<file path="src/rtl/fft8_core.sv">
// fft8_core: 8-point radix-2 decimation-in-time FFT engine on complex Q1.15 data.
// Loads 8 samples (stored bit-reversed), runs 3 stages x 4 butterflies at one per
// cycle using twiddles fetched from an external LUT, then streams bins 0..7 out.
// Optional macro FFT8_STAGE_SCALE_EN: halve every stage output (total gain 1/8).
// Without it, stage outputs saturate to the DW-bit range (gain 1).
module fft8_core #(
  parameter int DW = 16
) (
  input  logic            clk,
  input  logic            rst,
  input  logic            in_valid,
  output logic            in_ready,
  input  logic [2*DW-1:0] in_data,
  output logic [9:0]      tw_n,
  input  logic [31:0]     tw_data,
  output logic            out_valid,
  input  logic            out_ready,
  output logic [2*DW-1:0] out_data,
  output logic [2:0]      out_index,
  output logic            busy
);

  typedef enum logic [1:0] {
    ST_LOAD    = 2'd0,
    ST_COMPUTE = 2'd1,
    ST_UNLOAD  = 2'd2
  } state_t;

  // Saturation limits and rounding constant for the 2*DW+1 bit product sums
  localparam logic signed [2*DW:0] PROD_MAX = {{(DW+2){1'b0}}, {(DW-1){1'b1}}};
  localparam logic signed [2*DW:0] PROD_MIN = {{(DW+2){1'b1}}, {(DW-1){1'b0}}};
  localparam logic signed [2*DW:0] ROUND_K  = {{(DW+2){1'b0}}, 1'b1, {(DW-2){1'b0}}};

  state_t          state_q, state_d;
  logic [2:0]      cnt_q, cnt_d;
  logic [1:0]      stage_q, stage_d;
  logic [1:0]      bfly_q, bfly_d;
  logic [2:0]      out_idx_q, out_idx_d;
  logic [2*DW-1:0] mem_q [8];
  logic [2*DW-1:0] mem_d [8];

  logic [2:0]             p_idx, q_idx;
  logic [1:0]             tw_idx;
  logic signed [DW-1:0]   a_re, a_im, b_re, b_im, w_re, w_im;
  logic signed [2*DW:0]   prod_re, prod_im;
  logic signed [DW-1:0]   t_re, t_im;
  logic signed [DW:0]     sum_re, sum_im, dif_re, dif_im;
  logic [2*DW-1:0]        res_p, res_q;

  function automatic logic [2:0] bitrev3(input logic [2:0] j);
    return {j[0], j[1], j[2]};
  endfunction

  function automatic logic signed [2*DW:0] sx(input logic signed [DW-1:0] x);
    return {{(DW+1){x[DW-1]}}, x};
  endfunction

  // Round a Q2.30 product sum back to Q1.15 and clamp to the DW-bit range
  function automatic logic signed [DW-1:0] round_sat(input logic signed [2*DW:0] v);
    logic signed [2*DW:0] r;
    r = (v + ROUND_K) >>> (DW-1);
    if (r > PROD_MAX) return {1'b0, {(DW-1){1'b1}}};
    if (r < PROD_MIN) return {1'b1, {(DW-1){1'b0}}};
    return r[DW-1:0];
  endfunction

  // Bring a DW+1 bit butterfly sum back to DW bits
  function automatic logic signed [DW-1:0] reduce(input logic signed [DW:0] s);
`ifdef FFT8_STAGE_SCALE_EN
    return DW'(s >>> 1);
`else
    if (s[DW] != s[DW-1]) begin
      return s[DW] ? {1'b1, {(DW-1){1'b0}}} : {1'b0, {(DW-1){1'b1}}};
    end
    return s[DW-1:0];
`endif
  endfunction

  // Butterfly addressing: pair (p, q = p + 2^stage) and twiddle index for this step
  always_comb begin
    p_idx  = 3'd0;
    q_idx  = 3'd0;
    tw_idx = 2'd0;
    unique case (stage_q)
      2'd0: begin
        p_idx  = {bfly_q, 1'b0};
        q_idx  = {bfly_q, 1'b1};
        tw_idx = 2'd0;
      end
      2'd1: begin
        p_idx  = {bfly_q[1], 1'b0, bfly_q[0]};
        q_idx  = {bfly_q[1], 1'b1, bfly_q[0]};
        tw_idx = {bfly_q[0], 1'b0};
      end
      2'd2: begin
        p_idx  = {1'b0, bfly_q};
        q_idx  = {1'b1, bfly_q};
        tw_idx = bfly_q;
      end
      default: begin
        p_idx  = 3'd0;
        q_idx  = 3'd0;
        tw_idx = 2'd0;
      end
    endcase
  end

  assign a_re = mem_q[p_idx][2*DW-1:DW];
  assign a_im = mem_q[p_idx][DW-1:0];
  assign b_re = mem_q[q_idx][2*DW-1:DW];
  assign b_im = mem_q[q_idx][DW-1:0];
  assign w_re = tw_data[31:16];
  assign w_im = tw_data[15:0];

  // Complex multiply b*w, then a +/- t, reduced back to DW bits
  always_comb begin
    prod_re = sx(b_re) * sx(w_re) - sx(b_im) * sx(w_im);
    prod_im = sx(b_re) * sx(w_im) + sx(b_im) * sx(w_re);
    t_re    = round_sat(prod_re);
    t_im    = round_sat(prod_im);
    sum_re  = {a_re[DW-1], a_re} + {t_re[DW-1], t_re};
    sum_im  = {a_im[DW-1], a_im} + {t_im[DW-1], t_im};
    dif_re  = {a_re[DW-1], a_re} - {t_re[DW-1], t_re};
    dif_im  = {a_im[DW-1], a_im} - {t_im[DW-1], t_im};
    res_p   = {reduce(sum_re), reduce(sum_im)};
    res_q   = {reduce(dif_re), reduce(dif_im)};
  end

  // Next-state, memory writes and outputs; everything is held at zero while rst is high
  always_comb begin
    state_d   = state_q;
    cnt_d     = cnt_q;
    stage_d   = stage_q;
    bfly_d    = bfly_q;
    out_idx_d = out_idx_q;
    mem_d     = mem_q;
    in_ready  = 1'b0;
    out_valid = 1'b0;
    out_data  = '0;
    out_index = 3'd0;
    tw_n      = 10'd0;
    busy      = 1'b0;
    if (!rst) begin
      unique case (state_q)
        ST_LOAD: begin
          in_ready = 1'b1;
          if (in_valid) begin
            mem_d[bitrev3(cnt_q)] = in_data;
            cnt_d = cnt_q + 3'd1;
            if (cnt_q == 3'd7) state_d = ST_COMPUTE;
          end
        end
        ST_COMPUTE: begin
          busy         = 1'b1;
          tw_n         = {8'd0, tw_idx};
          mem_d[p_idx] = res_p;
          mem_d[q_idx] = res_q;
          bfly_d       = bfly_q + 2'd1;
          if (bfly_q == 2'd3) begin
            if (stage_q == 2'd2) begin
              stage_d = 2'd0;
              state_d = ST_UNLOAD;
            end else begin
              stage_d = stage_q + 2'd1;
            end
          end
        end
        ST_UNLOAD: begin
          out_valid = 1'b1;
          out_data  = mem_q[out_idx_q];
          out_index = out_idx_q;
          if (out_ready) begin
            out_idx_d = out_idx_q + 3'd1;
            if (out_idx_q == 3'd7) state_d = ST_LOAD;
          end
        end
        default: state_d = ST_LOAD;
      endcase
    end
  end

  // Control registers with synchronous reset; a reset mid-frame simply restarts loading
  always_ff @(posedge clk) begin
    if (rst) begin
      state_q   <= ST_LOAD;
      cnt_q     <= 3'd0;
      stage_q   <= 2'd0;
      bfly_q    <= 2'd0;
      out_idx_q <= 3'd0;
    end else begin
      state_q   <= state_d;
      cnt_q     <= cnt_d;
      stage_q   <= stage_d;
      bfly_q    <= bfly_d;
      out_idx_q <= out_idx_d;
    end
  end

  // Sample/bin register file; contents are don't-care after reset so it is never cleared
  always_ff @(posedge clk) begin
    for (int i = 0; i < 8; i++) mem_q[i] <= mem_d[i];
  end

endmodule

</file>
<file path="config.mk">
export PLATFORM = asap7
export DESIGN_NAME = fft8_core
export DESIGN_NICKNAME = d
export VERILOG_FILES = /design/src/rtl/fft8_core.sv
export SDC_FILE = /design/constraint.sdc
export NUM_CORES = 2
export LEC_CHECK = 0
export BUFFER_PORTS_ARGS = -buffer_cell BUFx2_ASAP7_75t_R
export CORE_UTILIZATION = 65
export CORNER = BC
export DETAILED_ROUTE_END_ITERATION = 10
export GPL_ROUTABILITY_DRIVEN = 0
export HOLD_SLACK_MARGIN = 6.0
export MAX_ROUTING_LAYER = M5
export PLACE_DENSITY = 0.84
export SETUP_SLACK_MARGIN = 50.0
export SYNTH_ARGS = -nofsm -noshare
export SYNTH_HDL_FRONTEND = slang
export SYNTH_SLANG_ARGS = --single-unit
</file>
<file path="constraint.sdc">
# times in ps, capacitances in fF
create_clock -name clk -period 1817 [get_ports clk]
set_input_delay 90.85 -clock clk [delete_from_list [all_inputs] [get_ports clk]]
set_output_delay 90.85 -clock clk [all_outputs]
set_load 1 [all_outputs]
</file>
==> results.ini <==
[route]
drt_pass1_iterations=8
drt-m2-wl_mm=6.96
viasPerCell=8.92
dr.first_iter.drc_count=2709
wl_m4_mm=6.59
num_vias=79200
ant_nets=0
wl_per_cell_um=3.18
wl_m3_mm=13.4
finalWirelength_mm=28.3
top_layer=M5
drc=0

[yosys]
synth_fa_ha_area_share_pct=24.3
postSynthAreaPerCell_um2=0.109
synth.cell_area_um2=972
synth_comb_area_leader=adder cells
ys_warn_count=1
synthArstFlopShare_pct=0
syn_inst=8898
ys_types=50
synth-simple-area-share_pct=23.0
synth_compound_area_share_pct=21.1
synth_seq_area_share_pct=8.04
synth_xor_xnor_area_share_pct=10.4
synth-seq-cells=268
synth_top_flop_cell=DFFHQNx1

[die]
core-area_um2=1480
dieWidth_um=40.7
placementRows=142
die-area_um2=1650
io_pins=116
die_y_um=40.7
start_util_pct=65.7

[cells_and_area]
final_cells=8878
diodes=0
nNetsFinal=9627
final_common_cell=INVx1
final_cell_mix=INVx1, FAx1, AND2x2
areaGrowthSynthToFinish_pct=-1.24
final_layout_size_suffix_gt1_share_pct=31.2
final.fill_count=7259

[worst_setup_path]
worst_path_largest_cell_delay_ps=102
critPathKind=reg2reg
critical_path_required_ps=1877
cp_max_fo=47
worst_setup_path_end_kind=register
slowest_stage=NAND2x1
startpoint_type=register
r2r_slack_ps=94
worstPathArrival_ps=1783
crit_top_cell=FAx1

[placement]
port_buffers=107
post-place-cells=8853
place_hpwl_mm=20.7
post-place-ws_ps=155

[grt]
grt_overflow=0
grt_pass1_vias=71800
grt_pass1_wl_mm=41.6
grtUsageTotal_pct=26.1
grt_start_max_net_pins=125

[clocking]
htreeDepth=1
postCtsSetupBuffers=0
cts.sinks=268
insertion_delay_ps=69
clkTransAtPathRegs_ps=19
cts_resized=0
cts_tree=done
clock_path_buffers=3
root_buffer=BUFx8
hold_buffers=0
cts-buffers-inserted=15

[job]
cap_violations=0

[sta]
rsz0062_at_grt=false
hold_viol_final=0
worst_pin_slew_ps=331
post-route-period-util_pct=94.8
maxSlewHeadroom_pct=-3.52
final.min_clock_period_ps=1723
setup_violations=0
layout_setup_ws_ps=93.8
timing.final.max_slew_violations=15
timing.setup.tns_ps=0
fin_skew_ps=7.42
fmax_ghz=0.580

[hold_path]
hold_path.class=reg2reg

[status]
violations=max-slew violations
status=finished, violations left

## critical path, delay by kind of cell, from the launching register on
family / cells / cell delay [ps]
buffers and inverters: 12 / 263
xor gates and xnor gates: 2 / 65
adders and majority gates: 15 / 515
DFF: 1 / 37
AOI/OAI and AO/OA: 15 / 323
and+or+nand+nor: 11 / 415
## Yosys cell counts, types with 174 or more instances
master	number	share of area [%]
OR3x1	185	1.7
AO221x1	293	4.4
XOR2x2	193	3.2
DFFHQNx1	268	8.0
OA21x2	235	2.5
INVx1	1922	8.6
XNOR2x2	433	7.1
NAND2x1	771	6.9
NOR2x1	204	1.8
AO21x1	429	3.9
AND3x1	272	2.4
FAx1	1045	22
BUFx2	571	4.3
MAJx2	174	2.3
AND2x2	856	7.7
OA211x2	296	3.6
## path summary, 6_finish.rpt
path,from,end,depth (start not counted)
max reg2reg,stage_q[1],mem_q[189],55
min,mem_q[14],mem_q[14],1
max,stage_q[1],mem_q[189],55
min reg2reg,mem_q[14],mem_q[14],1
## sequential cells by signal, indices dropped and copies added, names as in the netlist
register   cells
stage_q        2
out_idx_q      3
state_q        2
cnt_q          3
bfly_q         2
mem_q        256
## area by class of cell
| cell class | count | area, um2 | share of cell area, % |
|---|---|---|---|
| flip-flops and latches | 268 | 78.2 | 8.15 |
| multi-input cells | 6104 | 765 | 79.7 |
| repair buffers | 192 | 15.5 | 1.62 |
| tie cells | 8 | 0.350 | 0.0365 |
| well taps | 356 | 10.4 | 1.08 |
| clock buffers | 24 | 6.08 | 0.633 |
| clock inverters | 1 | 0.0729 | 0.00759 |
| inverters | 1925 | 84.2 | 8.78 |
## metrics by stage
step                area (um2)  hold WS (ps)  util (%)
floorplan                  972          37.3         -
global placement           954          38.5      64.4
detailed placement         954          39.0      64.4
CTS                        960          39.2      64.8
global route               960          40.5      64.8
finish                     960          39.8      64.8
## layer usage
layer | global-route usage, % | vias up
M3 | 40.7 | 10100
M4 | 8.85 | 1480
M5 | 4.58 | 0
M2 | 44.1 | 42400
M6 | - | 0
M7 | - | -
M1 | - | 25200
## logic make-up (layout without fill, tap and decap cells)
logic type | count (synthesis) | count (layout)
buffers and inverters | 2525 | 2142
AND/OR/NAND/NOR | 2513 | 2513
AO/OA/AOI/OAI | 1744 | 1744
adder cells (fa/ha/maj) | 1219 | 1219
XOR/XNOR | 628 | 628
flip-flops | 268 | 268
other | 1 | 8
Power is not shown: default switching activity piles up to over one toggle a cycle in this logic, so the estimate is an artifact.
